<file path="src/rtl/bcd_pkg.sv">
// Shared types and constants for the BCD down-timer datapath.
package bcd_pkg;

    typedef logic [3:0] bcd_digit_t;

    localparam bcd_digit_t BCD_MAX = 4'd9;
    localparam bcd_digit_t BCD_MIN = 4'd0;

    typedef enum logic [0:0] {
        IDLE = 1'b0,
        RUN  = 1'b1
    } timer_state_t;

endpackage

</file>
<file path="src/rtl/bcd_down_digit.sv">
// One BCD digit of the down-counter: clamped parallel load, decrement on borrow,
// combinational borrow out when the digit is at zero and asked to decrement.
module bcd_down_digit
    import bcd_pkg::*;
(
    input  logic       clk,
    input  logic       rst,
    input  logic       load,
    input  logic [3:0] load_digit,
    input  logic       dec,
    input  logic       borrow_in,
    output logic [3:0] digit,
    output logic       borrow_out
);

    bcd_digit_t digit_reg;
    bcd_digit_t digit_next;
    bcd_digit_t load_clamped;

    assign load_clamped = (load_digit > BCD_MAX) ? BCD_MAX : load_digit;
    assign borrow_out   = borrow_in && (digit_reg == BCD_MIN);
    assign digit        = digit_reg;

    always_comb begin
        digit_next = digit_reg;
        if (load) begin
            digit_next = load_clamped;
        end else if (dec && borrow_in) begin
            digit_next = (digit_reg == BCD_MIN) ? BCD_MAX : digit_reg - 4'd1;
        end
    end

    always_ff @(posedge clk or negedge rst) begin
        if (!rst) begin
            digit_reg <= BCD_MIN;
        end else begin
            digit_reg <= digit_next;
        end
    end

endmodule

</file>
<file path="src/rtl/bcd_down_timer.sv">
// Loadable multi-digit BCD down-counter with IDLE/RUN control and a one-cycle
// done pulse when the countdown reaches zero (or on a zero-length start).
module bcd_down_timer
    import bcd_pkg::*;
#(
    parameter int DIGITS = 4
) (
    input  logic                  clk,
    input  logic                  rst,
    input  logic                  enb,
    input  logic                  load,
    input  logic [4*DIGITS-1:0]   load_val,
    input  logic                  start,
    input  logic                  abort,
    output logic [4*DIGITS-1:0]   q,
    output logic                  running,
    output logic                  zero,
    output logic                  done
);

    timer_state_t      state_reg;
    timer_state_t      state_next;
    logic              done_reg;
    logic              done_next;
    logic              load_en;
    logic              dec_en;
    logic              last_step;
    logic [DIGITS:0]   borrow;

    assign load_en   = (state_reg == IDLE) && load;
    assign dec_en    = (state_reg == RUN) && enb && !abort;
    assign last_step = (q == (4*DIGITS)'(1));
    assign zero      = (q == '0);
    assign running   = (state_reg == RUN);
    assign done      = done_reg;

    // Digit 0 always decrements on a step; higher digits only when borrowed from.
    assign borrow[0] = 1'b1;

    generate
        for (genvar gi = 0; gi < DIGITS; gi++) begin : g_digit
            bcd_down_digit u_digit (
                .clk        (clk),
                .rst        (rst),
                .load       (load_en),
                .load_digit (load_val[4*gi +: 4]),
                .dec        (dec_en),
                .borrow_in  (borrow[gi]),
                .digit      (q[4*gi +: 4]),
                .borrow_out (borrow[gi+1])
            );
        end
    endgenerate

    always_comb begin
        state_next = state_reg;
        done_next  = 1'b0;
        case (state_reg)
            IDLE: begin
                if (!load && start) begin
                    if (zero) begin
                        done_next = 1'b1;
                    end else begin
                        state_next = RUN;
                    end
                end
            end
            RUN: begin
                if (abort) begin
                    state_next = IDLE;
                end else if (enb && last_step) begin
                    state_next = IDLE;
                    done_next  = 1'b1;
                end
            end
            default: state_next = IDLE;
        endcase
    end

    always_ff @(posedge clk or negedge rst) begin
        if (!rst) begin
            state_reg <= IDLE;
            done_reg  <= 1'b0;
        end else begin
            state_reg <= state_next;
            done_reg  <= done_next;
        end
    end

endmodule

</file>
<file path="config.mk">
export PLATFORM = asap7
export DESIGN_NAME = bcd_down_timer
export DESIGN_NICKNAME = d
export VERILOG_FILES = /design/src/rtl/bcd_pkg.sv /design/src/rtl/bcd_down_digit.sv /design/src/rtl/bcd_down_timer.sv
export SDC_FILE = /design/constraint.sdc
export NUM_CORES = 1
export LEC_CHECK = 0
export BUFFER_PORTS_ARGS = -buffer_cell BUFx2_ASAP7_75t_R
export CAP_MARGIN = 25
export CORE_MARGIN = 0.5
export CORE_UTILIZATION = 36
export CORNER = TC
export CTS_BUF_LIST = BUFx4_ASAP7_75t_R BUFx8_ASAP7_75t_R BUFx16f_ASAP7_75t_R
export DETAILED_ROUTE_END_ITERATION = 16
export PLACE_DENSITY = 0.71
export SLEW_MARGIN = 20
export SYNTH_ARGS = -nofsm -noshare
export SYNTH_HDL_FRONTEND = slang
export SYNTH_SLANG_ARGS = --single-unit
</file>
<file path="constraint.sdc">
# times in ps, capacitances in fF
create_clock -name clk -period 273 [get_ports clk]
set_input_delay 13.65 -clock clk [delete_from_list [all_inputs] [get_ports clk]]
set_output_delay 13.65 -clock clk [all_outputs]
set_load 2 [all_outputs]
</file>
# Word-level counts from Yosys, hierarchy flattened
# Index checks and enable logic that the tools add are counted.
# totals
reg_bits,18
inputBits,22
output_inout_bits,19
word_cells,63
# classes
add_sub_neg,4
n_lt_le_gt_ge,4
n_eq_ne,1
mux,26
n_bitwise,1
reduce_logical,21
# ops
op,count
two-way mux 4 bit,16
"== test 16 x 1 -> 1 bit, second input constant",1
"greater-than comparator 4 bit, second input constant",4
zero test 16 bit,1
zero test 4 bit,4
"subtractor 4 x 1 -> 4 bit, second input constant",4
logical AND 1 bit,10
two-way mux 1 bit,8
nonzero test 2 bit,4
case mux 1 bit (2 select lines),2
zero test 1 bit,2
inverter 1 bit,1

# Depth between registers and ports, before layout
# Gate-level depths: netlist of the first run.
# logic_depth
ltp_word,6
depth_mapped,6
ltp_nobuf,4

# By module
# A second synthesis of the first run with hierarchy kept.
# unflattened
hier_cells,160
area_unflattened_um2,20.558
# modules_own_cells
module,instances,cells_per_inst,area_each_um2
bcd_down_digit,4,34,4.505
bcd_down_timer,1,24,2.537

# Worst setup path after synthesis of the first run
# OpenSTA, ideal clock, no wires.
# synth_path
path_type,flip-flop to flip-flop
startpoint,reg g_digit[1].u_digit.digit_reg[0]
endpoint,reg g_digit[2].u_digit.digit_reg[1]
setup_ps,20.8
arrival_ps,217.6
path_slack_ps,34.6
path_stages_with_launch,5
path_buffers,0
synth_period_minus_slack_ps,238.4
path_cell_list,DFFASRHQNx1 -> AND4x2 -> AND4x2 -> OR2x2 -> AO32x2
# synth_via
elab_chain_cells,4
# synth_rtl
element,line,source
start: declaration,bcd_down_digit.sv:16,bcd_digit_t digit_reg;
start signal: assignment,bcd_down_digit.sv:37,digit_reg <= digit_next;
zero test 4 bit,bcd_down_digit.sv:21,assign borrow_out = borrow_in && (digit_reg == BCD_MIN);
logical AND 1 bit,bcd_down_digit.sv:21,
logical AND 1 bit,bcd_down_digit.sv:28,end else if (dec && borrow_in) begin
nonzero test 2 bit (no source line),--,
end signal: assignment,bcd_down_digit.sv:37,
end: declaration,bcd_down_digit.sv:16,
# Every way passes these cells.
# A chain may end at the register's enable or synchronous reset.

# Worst setup path in the final report of the first run
# layout_path
startpoint,reg g_digit[2].u_digit.digit_reg[0]
endpoint,out zero
# layout_via
elab_chain_cells,1
# layout_rtl
element,line,source
zero test 16 bit,bcd_down_timer.sv:33,assign zero = (q == '0);
end: declaration,bcd_down_timer.sv:17,"output logic zero,"
# Every way passes these cells.

==> summary.md, run 1 <==
| Metric | Value |
|---|---|
| Register bit total from synthesis | `18` |
| WP depth | `4` |
| Worst setup SP type | `flip-flop` |
| Post-route insts no fill | `283` |
| Initial Util | `37.5%` |
| Final clock skew | `3.12 ps` |
| CP bufs+invs | `1` |
| P_leak | `19.4 nW` |
| Hold Fails Final Rpt | `5` |
| M4 WL | `39 microns` |
| Area grow syn2layout | `40.4%` |
| Final Util | `52.7%` |
| Htree depth | `1` |
| Critical Path RT | `259 ps` |
| Period utilization | `96.9%` |
| Fmax | `3780 MHz` |
| Max Buffers Root-to-Sink | `2` |
| Max-cap violations | `0` |
| Cell family with most CP delay | `simple AND/OR/NAND/NOR gates` |
| Crit path cell chain | `AND4x1 -> AND5x2 -> AND2x2 -> BUFx2` |
| Worst-Margin Slew | `84.5 ps` |
| Port bufs | `40` |
| GPL Wtd Cong | `0.517` |
| Vias | `1,642` |
| Worst reg2reg path depth | `7` |
| Root buf cell | `BUFx4` |
| RSZ-0062 raised after global routing | `false` |
| Vias in the first global route | `1,587` |
| Placement Rows | `26` |
| Failing checks | `negative hold slack` |
| M2 wire length | `169 microns` |
| Fraction of layout cells with a size suffix above 1 | `47.6%` |
| DRT iter0 DRCs | `6` |
| Drt pass-1 iters | `4` |
| Min Tclk post-route | `265 ps` |
| Top Ports | `41` |
| Wire length per cell | `1.49 microns` |
| Synth cell types | `32` |
| Worst R2R Setup Slack | `11 ps` |
| DRT antenna net count | `0` |
| Crit-path slowest cell | `DFFASRHQNx1` |
| Worst path max stage delay | `64 ps` |
| Post-route DRC violation count | `0` |
| Worst-Skew Late Latency | `52 ps` |
| Crit Path Class | `flip-flop to primary output` |
| Die height | `8.28 microns` |
| Worst vdd ir | `2670 uV` |
| Average cell area after synthesis | `0.131 sq um` |
| DR WL M3 | `204 microns` |
| Grt total ovfl | `0` |
| Sink Count | `18` |
| Asr flop ratio synth | `100%` |
| Min-Delay Path Class | `primary input to async pin` |
| Die W | `8.28 microns` |
| Max-slew violations | `0` |
| Worst Hold Margin | `-2.02 ps` |
| Critical path fanouts, max | `3` |
| TritonCTS clock tree | `done` |
| Placed insts | `260` |
| Max FFs per register | `16` |
| Layout Nets | `254` |
| Diodes inserted | `0` |
| Global-route wire length before repair | `706 microns` |
| Vias/cell | `5.80` |
| Pin count of the biggest net entering global routing | `19` |
| Gr usage total | `8.29%` |
| Full die area | `68.5 sq um` |
| CP Capture Type | `primary output` |
| Cts bufs inserted | `3` |
| Total Negative Setup Slacks | `0 ps` |
| Post-place instance area | `24.6 sq um` |
| Final setup violation count | `0` |
| Cell area after layout | `26.8 sq um` |
| CP arrival | `251 ps` |
| Core footprint | `50.8 sq um` |
| Predominant post-synthesis flop cell | `DFFASRHQNx1` |
| Worst rel slew slack | `73.6%` |
| HPWL after DPL | `328 microns` |
| Pwr/cell area | `13,600 mW/mm^2` |
| Post-Syn Instances | `146` |
| Yosys warns | `1` |
| Clock-pin slew on the worst setup and hold paths | `23 ps` |
| Fill cells | `306` |
| Outcome | `complete, but fails checks` |
| DRT Wirelength | `423 microns` |
| Post-synthesis sequential area ratio | `35.8%` |
| Mapped cell area | `19.1 sq um` |
[layer usage]
layer,vias to the layer above,GRT usage [%],part of all wire (%)
M1,668,-,-
M4,20,2.28,9.2
M5,0,2.26,2.4
M3,96,16.0,48
M2,858,19.7,40
M6,0,0,0
M7,-,0,0
[cells in the mapped netlist (all sizes together), types with 2 or more instances]
| library cell | number | area (sq um) |
|---|---|---|
| AND2 | 3 | 0.321 |
| AND3 | 8 | 0.714 |
| AND4 | 8 | 0.846 |
| AND5 | 2 | 0.233 |
| AO21 | 6 | 0.525 |
| AO22 | 2 | 0.262 |
| AO32 | 7 | 0.831 |
| AOI21 | 5 | 0.583 |
| BUF | 6 | 0.612 |
| DFFASRHQN | 18 | 6.82 |
| INV | 24 | 1.05 |
| NAND2 | 7 | 0.612 |
| NOR2 | 6 | 0.525 |
| OA21 | 14 | 1.43 |
| OA211 | 2 | 0.233 |
| OAI21 | 4 | 0.467 |
| OAI22 | 3 | 0.437 |
| OR2 | 4 | 0.350 |
| OR3 | 7 | 0.612 |
| XNOR2 | 4 | 0.642 |
[kinds of logic after synthesis]
kind of cell    synth area share (%)
compound gates                  28.1
simple gates                    22.9
buf+inv                         8.72
flops                           35.8
xor+xnor                        4.20
other cells                    0.229
[power breakdown]
| part | internal (W) | total, W | switching [W] | leakage [nW] |
|---|---|---|---|---|
| clock | 0.0000321 | 0.0000584 | 0.0000263 | 0.597 |
| sequential | 0.0000953 | 0.000109 | 0.0000134 | 3.14 |
| combinational | 0.000101 | 0.000196 | 0.0000944 | 15.7 |
[layout by cell type (no fill, tap or decap), drive strengths merged]
cell / count
XNOR2: 4
OR3: 7
NAND3: 1
XOR2: 1
AND2: 3
NOR2: 6
DFFASRHQN: 18
OAI21: 4
AND5: 2
NAND2: 7
OA31: 1
AO32: 7
OR2: 4
AND3: 8
BUF: 74
AO21: 6
OAI22: 3
TIEHI: 18
AND4: 8
AO31: 1
AOI21: 5
OA21: 14
INV: 24
OA211: 2
OA33: 1
AO22: 2
[worst paths after layout]
path,startpoint,to
max in group asynchronous,rst,g_digit[2].u_digit.digit[3]
hold reg to reg,g_digit[3].u_digit.digit[3],g_digit[3].u_digit.digit[3]
setup reg to reg,running,g_digit[0].u_digit.digit[1]
min in group clk,load_val[14],g_digit[3].u_digit.digit[2]
hold / removal,rst,done
setup / recovery,g_digit[2].u_digit.digit[0],zero
[through the flow]
| stage | worst slack [ps] | hold slack, ps | power, W |
|---|---|---|---|
| final | 8.34 | -2.02 | 0.000363 |
| after global routing | 3.43 | 0.932 | 0.000376 |
| after CTS | 2.62 | 0.0235 | 0.000363 |
| after detailed placement | 23.2 | 28.1 | 0.000287 |
| after global placement | 26.2 | 27.6 | 0.000286 |
| after floorplan | 34.6 | -7.51 | 0.000236 |
[final cells by class]
cell class                 instances  area (sq um)  area share (%)
tap                               52          1.52            5.66
timing repair buffer              70          5.39            20.2
tie                               18         0.787            2.94
clock buffer                       4         0.481            1.80
inverter                          24          1.05            3.92
multi-input combinational         97          10.7            40.0
sequential                        18          6.82            25.5
[worst register-to-register path: cells and delay by family, from the launching register on]
family	cells	stage delay, ps
flops	1	87
simple gates	2	43
compound gates	2	48
buf+inv	3	68
[repair_timing]
item / 4_1_cts / 5_1_grt
hold endpoints to repair: 23 / 0
hold buffers: 10 / 0
gates resized for setup: 0 / 1
setup buffers: 7 / 2
pin swaps: 0 / 1
endpoints found under the setup margin: 1 / 1
Note: power is estimated with default switching activity, not from simulation.
==> run 2: changes to the inputs <==
--- a/config.mk
+++ b/config.mk
@@ -7,12 +7,14 @@
 export LEC_CHECK = 0
 export BUFFER_PORTS_ARGS = -buffer_cell BUFx2_ASAP7_75t_R
 export CAP_MARGIN = 25
+export CELL_PAD_IN_SITES_DETAIL_PLACEMENT = 1
+export CELL_PAD_IN_SITES_GLOBAL_PLACEMENT = 2
 export CORE_MARGIN = 0.5
-export CORE_UTILIZATION = 36
+export CORE_UTILIZATION = 30
 export CORNER = TC
 export CTS_BUF_LIST = BUFx4_ASAP7_75t_R BUFx8_ASAP7_75t_R BUFx16f_ASAP7_75t_R
 export DETAILED_ROUTE_END_ITERATION = 16
-export PLACE_DENSITY = 0.71
+export PLACE_DENSITY = 0.88
 export SLEW_MARGIN = 20
 export SYNTH_ARGS = -nofsm -noshare
 export SYNTH_HDL_FRONTEND = slang
==> constraint.sdc (replaced) <==
# times in ps, capacitances in fF
create_clock -name clk -period 225 [get_ports clk]
set_input_delay 11.25 -clock clk [delete_from_list [all_inputs] [get_ports clk]]
set_output_delay 11.25 -clock clk [all_outputs]
set_load 2 [all_outputs]
==> run 2 against run 1 <==
Against the previous run:
- highest routed layer unchanged
- count of clock-buffer cells in the layout unchanged
- critical path type unchanged
- the run ends with negative hold slack, negative setup slack unresolved
- largest cell class unchanged
- worst setup slack worse by 31 ps
- routed wire length up 20%
- total power up 29%
- non-clock buffer count up 26
- worst hold slack better by 1.8 ps
- sequential share of layout area down 2.6 points
- register-to-register slack worse by 30 ps
- critical endpoint unchanged
- combinational power up 37%
- design area up 11%
==> summary.md, run 2 (synthesis gave the netlist of run 1 again) <==
| Metric | Value |
|---|---|
| Pwr/cell area | `15,700 mW/mm^2 (+16%)` |
| WP depth | `4 (unchanged)` |
| Clock-pin slew on the worst setup and hold paths | `22 ps (about the same)` |
| Critical Path RT | `214 ps (-46 ps)` |
| RSZ-0062 raised after global routing | `true` |
| Post-route DRC violation count | `0 (unchanged)` |
| CP arrival | `236 ps (-15 ps)` |
| HP Start | `load_val[8]` |
| Worst rel slew slack | `73.9% (+0.33 points)` |
| Final setup violation count | `10 (+10)` |
| Hold Path Depth | `3` |
| Max FFs per register | `16 (unchanged)` |
| Wire length per cell | `1.61 microns (+7.9%)` |
| DRT Wirelength | `508 microns (+20%)` |
| Max-cap violations | `0 (unchanged)` |
| M4 WL | `40 microns (+2.6%)` |
| Pin count of the biggest net entering global routing | `19 (unchanged)` |
| Fmax | `4050 MHz` |
| Worst R2R Setup Slack | `-18 ps (-30 ps)` |
| Full die area | `80.5 sq um (+17%)` |
| Critical path fanouts, max | `2 (-1)` |
| Diodes inserted | `0 (unchanged)` |
| Worst path max stage delay | `63 ps (about the same)` |
| Period utilization | `110%` |
| Initial Util | `30.9% (-6.7 points)` |
| Most frequent cells in the layout | `BUFx2, BUFx3, INVx1` |
| Cell family with most CP delay | `simple AND/OR/NAND/NOR gates` |
| DRT antenna net count | `0 (unchanged)` |
| Cts bufs inserted | `3 (unchanged)` |
| Vias/cell | `5.83 (+0.40%)` |
| Top Ports | `41 (unchanged)` |
| FF-to-FF Start | `g_digit[1].u_digit.digit[0]` |
| Final clock skew | `2.05 ps (-1.08 ps)` |
| End of the worst hold path | `g_digit[2].u_digit.digit[0]` |
| Port bufs | `40 (unchanged)` |
| Total Negative Setup Slacks | `-108 ps (-108 ps)` |
| Sink Count | `18 (unchanged)` |
| Most common cell after layout, fill and taps aside | `BUFx2` |
| Worst setup SP type | `flip-flop` |
| Drt pass-1 iters | `4 (unchanged)` |
| Htree depth | `1 (unchanged)` |
| Max-slew violations | `0 (unchanged)` |
| M2 wire length | `195 microns (+15%)` |
| Vias | `1,835 (+12%)` |
| Fraction of layout cells with a size suffix above 1 | `54.9% (+7.2 points)` |
| Min-Delay Path Class | `primary input to flip-flop` |
| Crit-path slowest cell | `DFFASRHQNx1` |
| CP bufs+invs | `1 (unchanged)` |
| DRT iter0 DRCs | `23 (+17)` |
| Hold Fails Final Rpt | `1 (-4)` |
| Worst-Skew Late Latency | `52 ps (about the same)` |
| Worst-Margin Slew | `83.4 ps (-1.07 ps)` |
| HPWL after DPL | `379 microns (+16%)` |
| P_leak | `24.1 nW (+24%)` |
| Gr usage total | `8.21% (-0.087 points)` |
| DR WL M3 | `260 microns (+27%)` |
| Min Tclk post-route | `247 ps` |
| Global-route wire length before repair | `819 microns (+16%)` |
| Root buf cell | `BUFx4` |
| GPL Wtd Cong | `0.538 (+4.2%)` |
| Max Buffers Root-to-Sink | `2 (unchanged)` |
| TritonCTS clock tree | `done` |
| Reg2Reg Capture Point | `g_digit[2].u_digit.digit[1]` |
| Core footprint | `61.7 sq um (+22%)` |
| Worst Hold Margin | `-0.186 ps (+1.83 ps)` |
| Area grow syn2layout | `56.4%` |
| Crit path cell chain | `AND4x1 -> AND5x2 -> AND2x2 -> BUFx3` |
| Pre-CTS WS | `-8.79 ps (-32.0 ps)` |
| Die height | `8.97 microns (+8.4%)` |
| Crit Path Class | `flip-flop to primary output` |
| Worst vdd ir | `3220 uV (+21%)` |
| Grt total ovfl | `0 (unchanged)` |
| Worst reg2reg path depth | `5 (-2)` |
| Final worst slack | `-22.2 ps (-30.5 ps)` |
| Die W | `8.97 microns (+8.4%)` |
| Placement Rows | `29 (+12%)` |
| CP Capture Type | `primary output` |
| Vias in the first global route | `1,806 (+14%)` |
| Layout Nets | `280 (+10%)` |
| Failing checks | `negative hold slack, negative setup slack` |
| Outcome | `complete, but fails checks` |
==> run 2: cell count changes in the layout (fill, tap and decap cells not counted), sizes merged <==
cell  change
BUF      +26
==> run 2: worst max path at each step <==
| stage | slack [ps] | end | start |
|---|---|---|---|
| 2_1_floorplan | -13 | g_digit[2].u_digit.digit[1] | g_digit[1].u_digit.digit[0] |
| 3_3_place_gp | -4 | g_digit[3].u_digit.digit[2] | running |
| 3_5_place_dp | -9 | g_digit[3].u_digit.digit[2] | running |
| 4_1_cts | -23 | zero | g_digit[1].u_digit.digit[3] |
| 5_1_grt | -28 | zero | g_digit[2].u_digit.digit[2] |
| 6_report | -22 | zero | g_digit[2].u_digit.digit[0] |
==> run 2: layer usage <==
metal	GRT usage, %	vias to the layer above	part of all wire [%]
M7	0	-	0
M6	0	0	0
M5	2.08	0	2.2
M4	1.63	21	7.9
M3	17.3	100	51
M2	18.5	994	38
M1	-	720	-
==> run 2: tightest hold or removal path: stages <==
cell and delay (ps):
BUFx2 15, OR3x1 26, OA21x2 17
==> run 2: timing repair <==
| action | 4_1_cts | 5_1_grt |
|---|---|---|
| hold buffers | 13 | 0 |
| endpoints found under the setup margin | 8 | 13 |
| gates resized for setup | 3 | 10 |
| setup buffers | 6 | 6 |
| hold endpoints to repair | 27 | 0 |
| pin swaps | 7 | 10 |
==> run 2: report_power, final <==
part	switching, W	internal [W]	total, W	leakage (nW)
Sequential	0.0000143	0.000116	0.000130	3.14
Clock	0.0000325	0.0000390	0.0000715	0.597
Combinational	0.000126	0.000142	0.000268	20.3
Total	0.000172	0.000297	0.000469	24.1
==> run 2: final cells by class <==
cell class	count	area [sq um]
timing repair buffer	96	8.00
multi-input combinational	97	11.0
tie	18	0.787
clock buffer	4	0.481
sequential	18	6.82
inverter	24	1.08
fill	465	31.9
tap	58	1.69
==> run 2: per-stage QoR <==
step | power, W | utilization [%] | std cells | cell area (sq um)
after floorplan | 0.000286 | - | 163 | 19.8
final | 0.000469 | 48.3 | 315 | 29.8
after global routing | 0.000486 | 48.3 | 315 | 29.8
after detailed placement | 0.000380 | 43.2 | 286 | 26.6
after CTS | 0.000461 | 46.7 | 309 | 28.8
after global placement | 0.000379 | 43.2 | 286 | 26.6
==> run 3: changes to the inputs <==
--- a/config.mk
+++ b/config.mk
@@ -14,7 +14,7 @@
 export CORNER = TC
 export CTS_BUF_LIST = BUFx4_ASAP7_75t_R BUFx8_ASAP7_75t_R BUFx16f_ASAP7_75t_R
 export DETAILED_ROUTE_END_ITERATION = 16
-export PLACE_DENSITY = 0.88
+export PLACE_DENSITY_LB_ADDON = 0.1
 export SLEW_MARGIN = 20
 export SYNTH_ARGS = -nofsm -noshare
 export SYNTH_HDL_FRONTEND = slang
==> run 3 against run 2 <==
Against the previous run:
- the run ends with negative setup slack unresolved
- largest power group unchanged
- critical path depth unchanged
- count of clock-buffer cells in the layout stayed put
- sequential share of layout area grew 0.26 points
- core utilization is 0.54 points lower
- fmax about the same
- critical endpoint unchanged
==> summary.md, run 3 (synthesis gave the netlist of run 1 again) <==
| Metric | Value |
|---|---|
| Placement Rows | `29 (unchanged)` |
| Outcome | `complete, but fails checks` |
| Cts bufs inserted | `3 (unchanged)` |
| M4 WL | `26 microns (-35%)` |
| Layout Nets | `275 (-1.8%)` |
| Comb power frac | `57.4% (+0.3 points)` |
| Worst setup path end | `zero` |
| Vias in the first global route | `1,812 (+0.33%)` |
| M2 wire length | `194 microns (-0.51%)` |
| Full die area | `80.5 sq um (unchanged)` |
| Clock share of power | `14.9% (-0.3 points)` |
| Die height | `8.97 microns (unchanged)` |
| CP bufs+invs | `1 (unchanged)` |
| Sw frac | `36.3% (-0.47 points)` |
| Most common cell after layout, fill and taps aside | `BUFx2` |
| Max layer used | `M5` |
| Worst setup SP type | `flip-flop` |
| Worst-Skew Late Latency | `51 ps (about the same)` |
| Root buf cell | `BUFx4` |
| Final worst slack | `-22.2 ps (-0.0603 ps)` |
| Fmax | `4040 MHz (about the same)` |
| Worst vdd ir | `3520 uV (+9.2%)` |
| Fraction of layout cells with a size suffix above 1 | `54.4% (-0.50 points)` |
| Diodes inserted | `0 (unchanged)` |
| Htree depth | `1 (unchanged)` |
| RSZ-0062 raised after global routing | `true` |
| Global-route wire length before repair | `803 microns (-2.0%)` |
| DR WL M3 | `261 microns (+0.38%)` |
| Hold Fails Final Rpt | `0 (-1)` |
| DRT iter0 DRCs | `24 (+4.3%)` |
| Reg power frac | `27.7% (about the same)` |
| Placed insts | `280 (-2.1%)` |
| Area grow syn2layout | `54.7%` |
| Final clock skew | `2.51 ps (+0.466 ps)` |
| Wire length per cell | `1.61 microns (-0.39%)` |
| Sink Count | `18 (unchanged)` |
| Max-cap violations | `0 (unchanged)` |
| CP arrival | `236 ps (about the same)` |
| GPL Wtd Cong | `0.531 (-1.4%)` |
| Vias | `1,795 (-2.2%)` |
| Max Buffers Root-to-Sink | `2 (unchanged)` |
| Vias/cell | `5.79 (-0.60%)` |
| Crit Path Class | `flip-flop to primary output` |
| HPWL after DPL | `387 microns (+2.0%)` |
| Worst-Margin Slew | `84.9 ps (+1.43 ps)` |
| DRT antenna net count | `0 (unchanged)` |
| Crit path cell chain | `AND4x1 -> AND5x2 -> AND2x2 -> BUFx3` |
| CP Capture Type | `primary output` |
| Max FFs per register | `16 (unchanged)` |
| Pwr/cell area | `15,900 mW/mm^2 (+1.3%)` |
| Crit-path slowest cell | `DFFASRHQNx1` |
| Top Ports | `41 (unchanged)` |
| Critical Path RT | `214 ps (about the same)` |
| Total Negative Setup Slacks | `-81.9 ps (+25.8 ps)` |
| Worst Setup SP | `g_digit[2].u_digit.digit[0]` |
| Failing checks | `negative setup slack` |
| Grt total ovfl | `0 (unchanged)` |
| Cell family with most CP delay | `simple AND/OR/NAND/NOR gates` |
| Worst R2R Setup Slack | `-16 ps (+2 ps)` |
| Final setup violation count | `9 (-1)` |
| Post-place instance area | `26.2 sq um (-1.8%)` |
| WP depth | `4 (unchanged)` |
| Clock-pin slew on the worst setup and hold paths | `22 ps (about the same)` |
| TritonCTS clock tree | `done` |
| Die W | `8.97 microns (unchanged)` |
| DRT Wirelength | `498 microns (-2.0%)` |
| Period utilization | `110% (about the same)` |
| P_leak | `22.8 nW (-5.1%)` |
| Pin count of the biggest net entering global routing | `19 (unchanged)` |
| Int Pwr | `0.000300 W (+0.92%)` |
| Post-route DRC violation count | `0 (unchanged)` |
| Reg2Reg Capture Point | `g_digit[2].u_digit.digit[1]` |
| Worst rel slew slack | `73.5% (-0.45 points)` |
| Post-route insts no fill | `310 (-1.6%)` |
| Worst path max stage delay | `62 ps (about the same)` |
| Cell area after layout | `29.5 sq um (-1.1%)` |
| Max-slew violations | `0 (unchanged)` |
| Gr usage total | `8.03% (-0.18 points)` |
| FF-to-FF Start | `g_digit[1].u_digit.digit[2]` |
| Critical path fanouts, max | `2 (unchanged)` |
| Drt pass-1 iters | `4 (unchanged)` |
| Initial Util | `30.9% (unchanged)` |
| Port bufs | `40 (unchanged)` |
| Switch Pwr | `0.000170 W (-1.1%)` |
| Min Tclk post-route | `247 ps (+0.0603 ps)` |
| Core footprint | `61.7 sq um (unchanged)` |
| Min-Delay Path Class | `primary input to flip-flop` |
| Worst reg2reg path depth | `5 (unchanged)` |
| Most frequent cells in the layout | `BUFx2, BUFx3, INVx1` |
run 3: cell types whose count changed in the layout (fill, tap and decap cells not counted), sizes merged:
cell / before / now
BUF: 100 / 95
run 3: area by class of cell:
cell class	count	area, sq um
multi-input cells	97	11.1
clock buffers	4	0.481
tie cells	18	0.787
repair buffers	91	7.52
fillers	461	32.2
flip-flops and latches	18	6.82
inverters	24	1.05
well taps	58	1.69
run 3: routing by layer:
metal  track usage [%]  vias up
M1                   -      710
M2                17.0      976
M3                17.5       79
M4                1.84       30
M5                2.30        0
M6                   0        0
M7                   0        -
run 3: what timing repair did:
item	4_1_cts	5_1_grt
resized for setup	7	3
pin swaps	14	12
setup endpoints to repair	14	15
endpoints found under the hold margin	26	0
setup buffers	9	3
hold buffers	15	0
run 3: worst min path at each step:
stage / depth (start not counted) / endpoint / start / slack, ps
finish: 3 / g_digit[1].u_digit.digit[0] / load_val[4] / 1
global placement: 1 / g_digit[0].u_digit.digit[0] / rst / 26
detailed placement: 1 / g_digit[0].u_digit.digit[1] / rst / 26
CTS: 3 / g_digit[1].u_digit.digit[0] / load_val[4] / 0.06
floorplan: 0 / done / rst / -10
global route: 3 / g_digit[1].u_digit.digit[0] / load_val[4] / 0.1
run 3: stage by stage:
step	util, %	total power, W	hold slack (ps)	setup slack, ps
after floorplan	-	0.000286	-9.91	-13.4
after global placement	42.4	0.000375	25.6	-7.80
after detailed placement	42.4	0.000377	26.1	-16.2
after CTS	47.2	0.000469	0.0650	-23.8
after global routing	47.8	0.000490	0.103	-30.2
final	47.8	0.000470	1.38	-22.2
run 3: power by group through the flow:
| stage | Clock [W] | Sequential, W | Combinational (W) |
|---|---|---|---|
| global placement | 0 | 0.000133 | 0.000242 |
| finish | 0.0000701 | 0.000130 | 0.000270 |
| floorplan | 0 | 0.000145 | 0.000140 |
| CTS | 0.0000719 | 0.000131 | 0.000267 |
| detailed placement | 0 | 0.000134 | 0.000243 |
| global route | 0.0000744 | 0.000132 | 0.000283 |
run 3: worst register-to-register path: cells and delay by family, from the launching register on:
kind	cells	stage delay (ps)
buffers and inverters	1	21
and+or+nand+nor	3	117
AOI/OAI and AO/OA	1	27
DFF	1	62
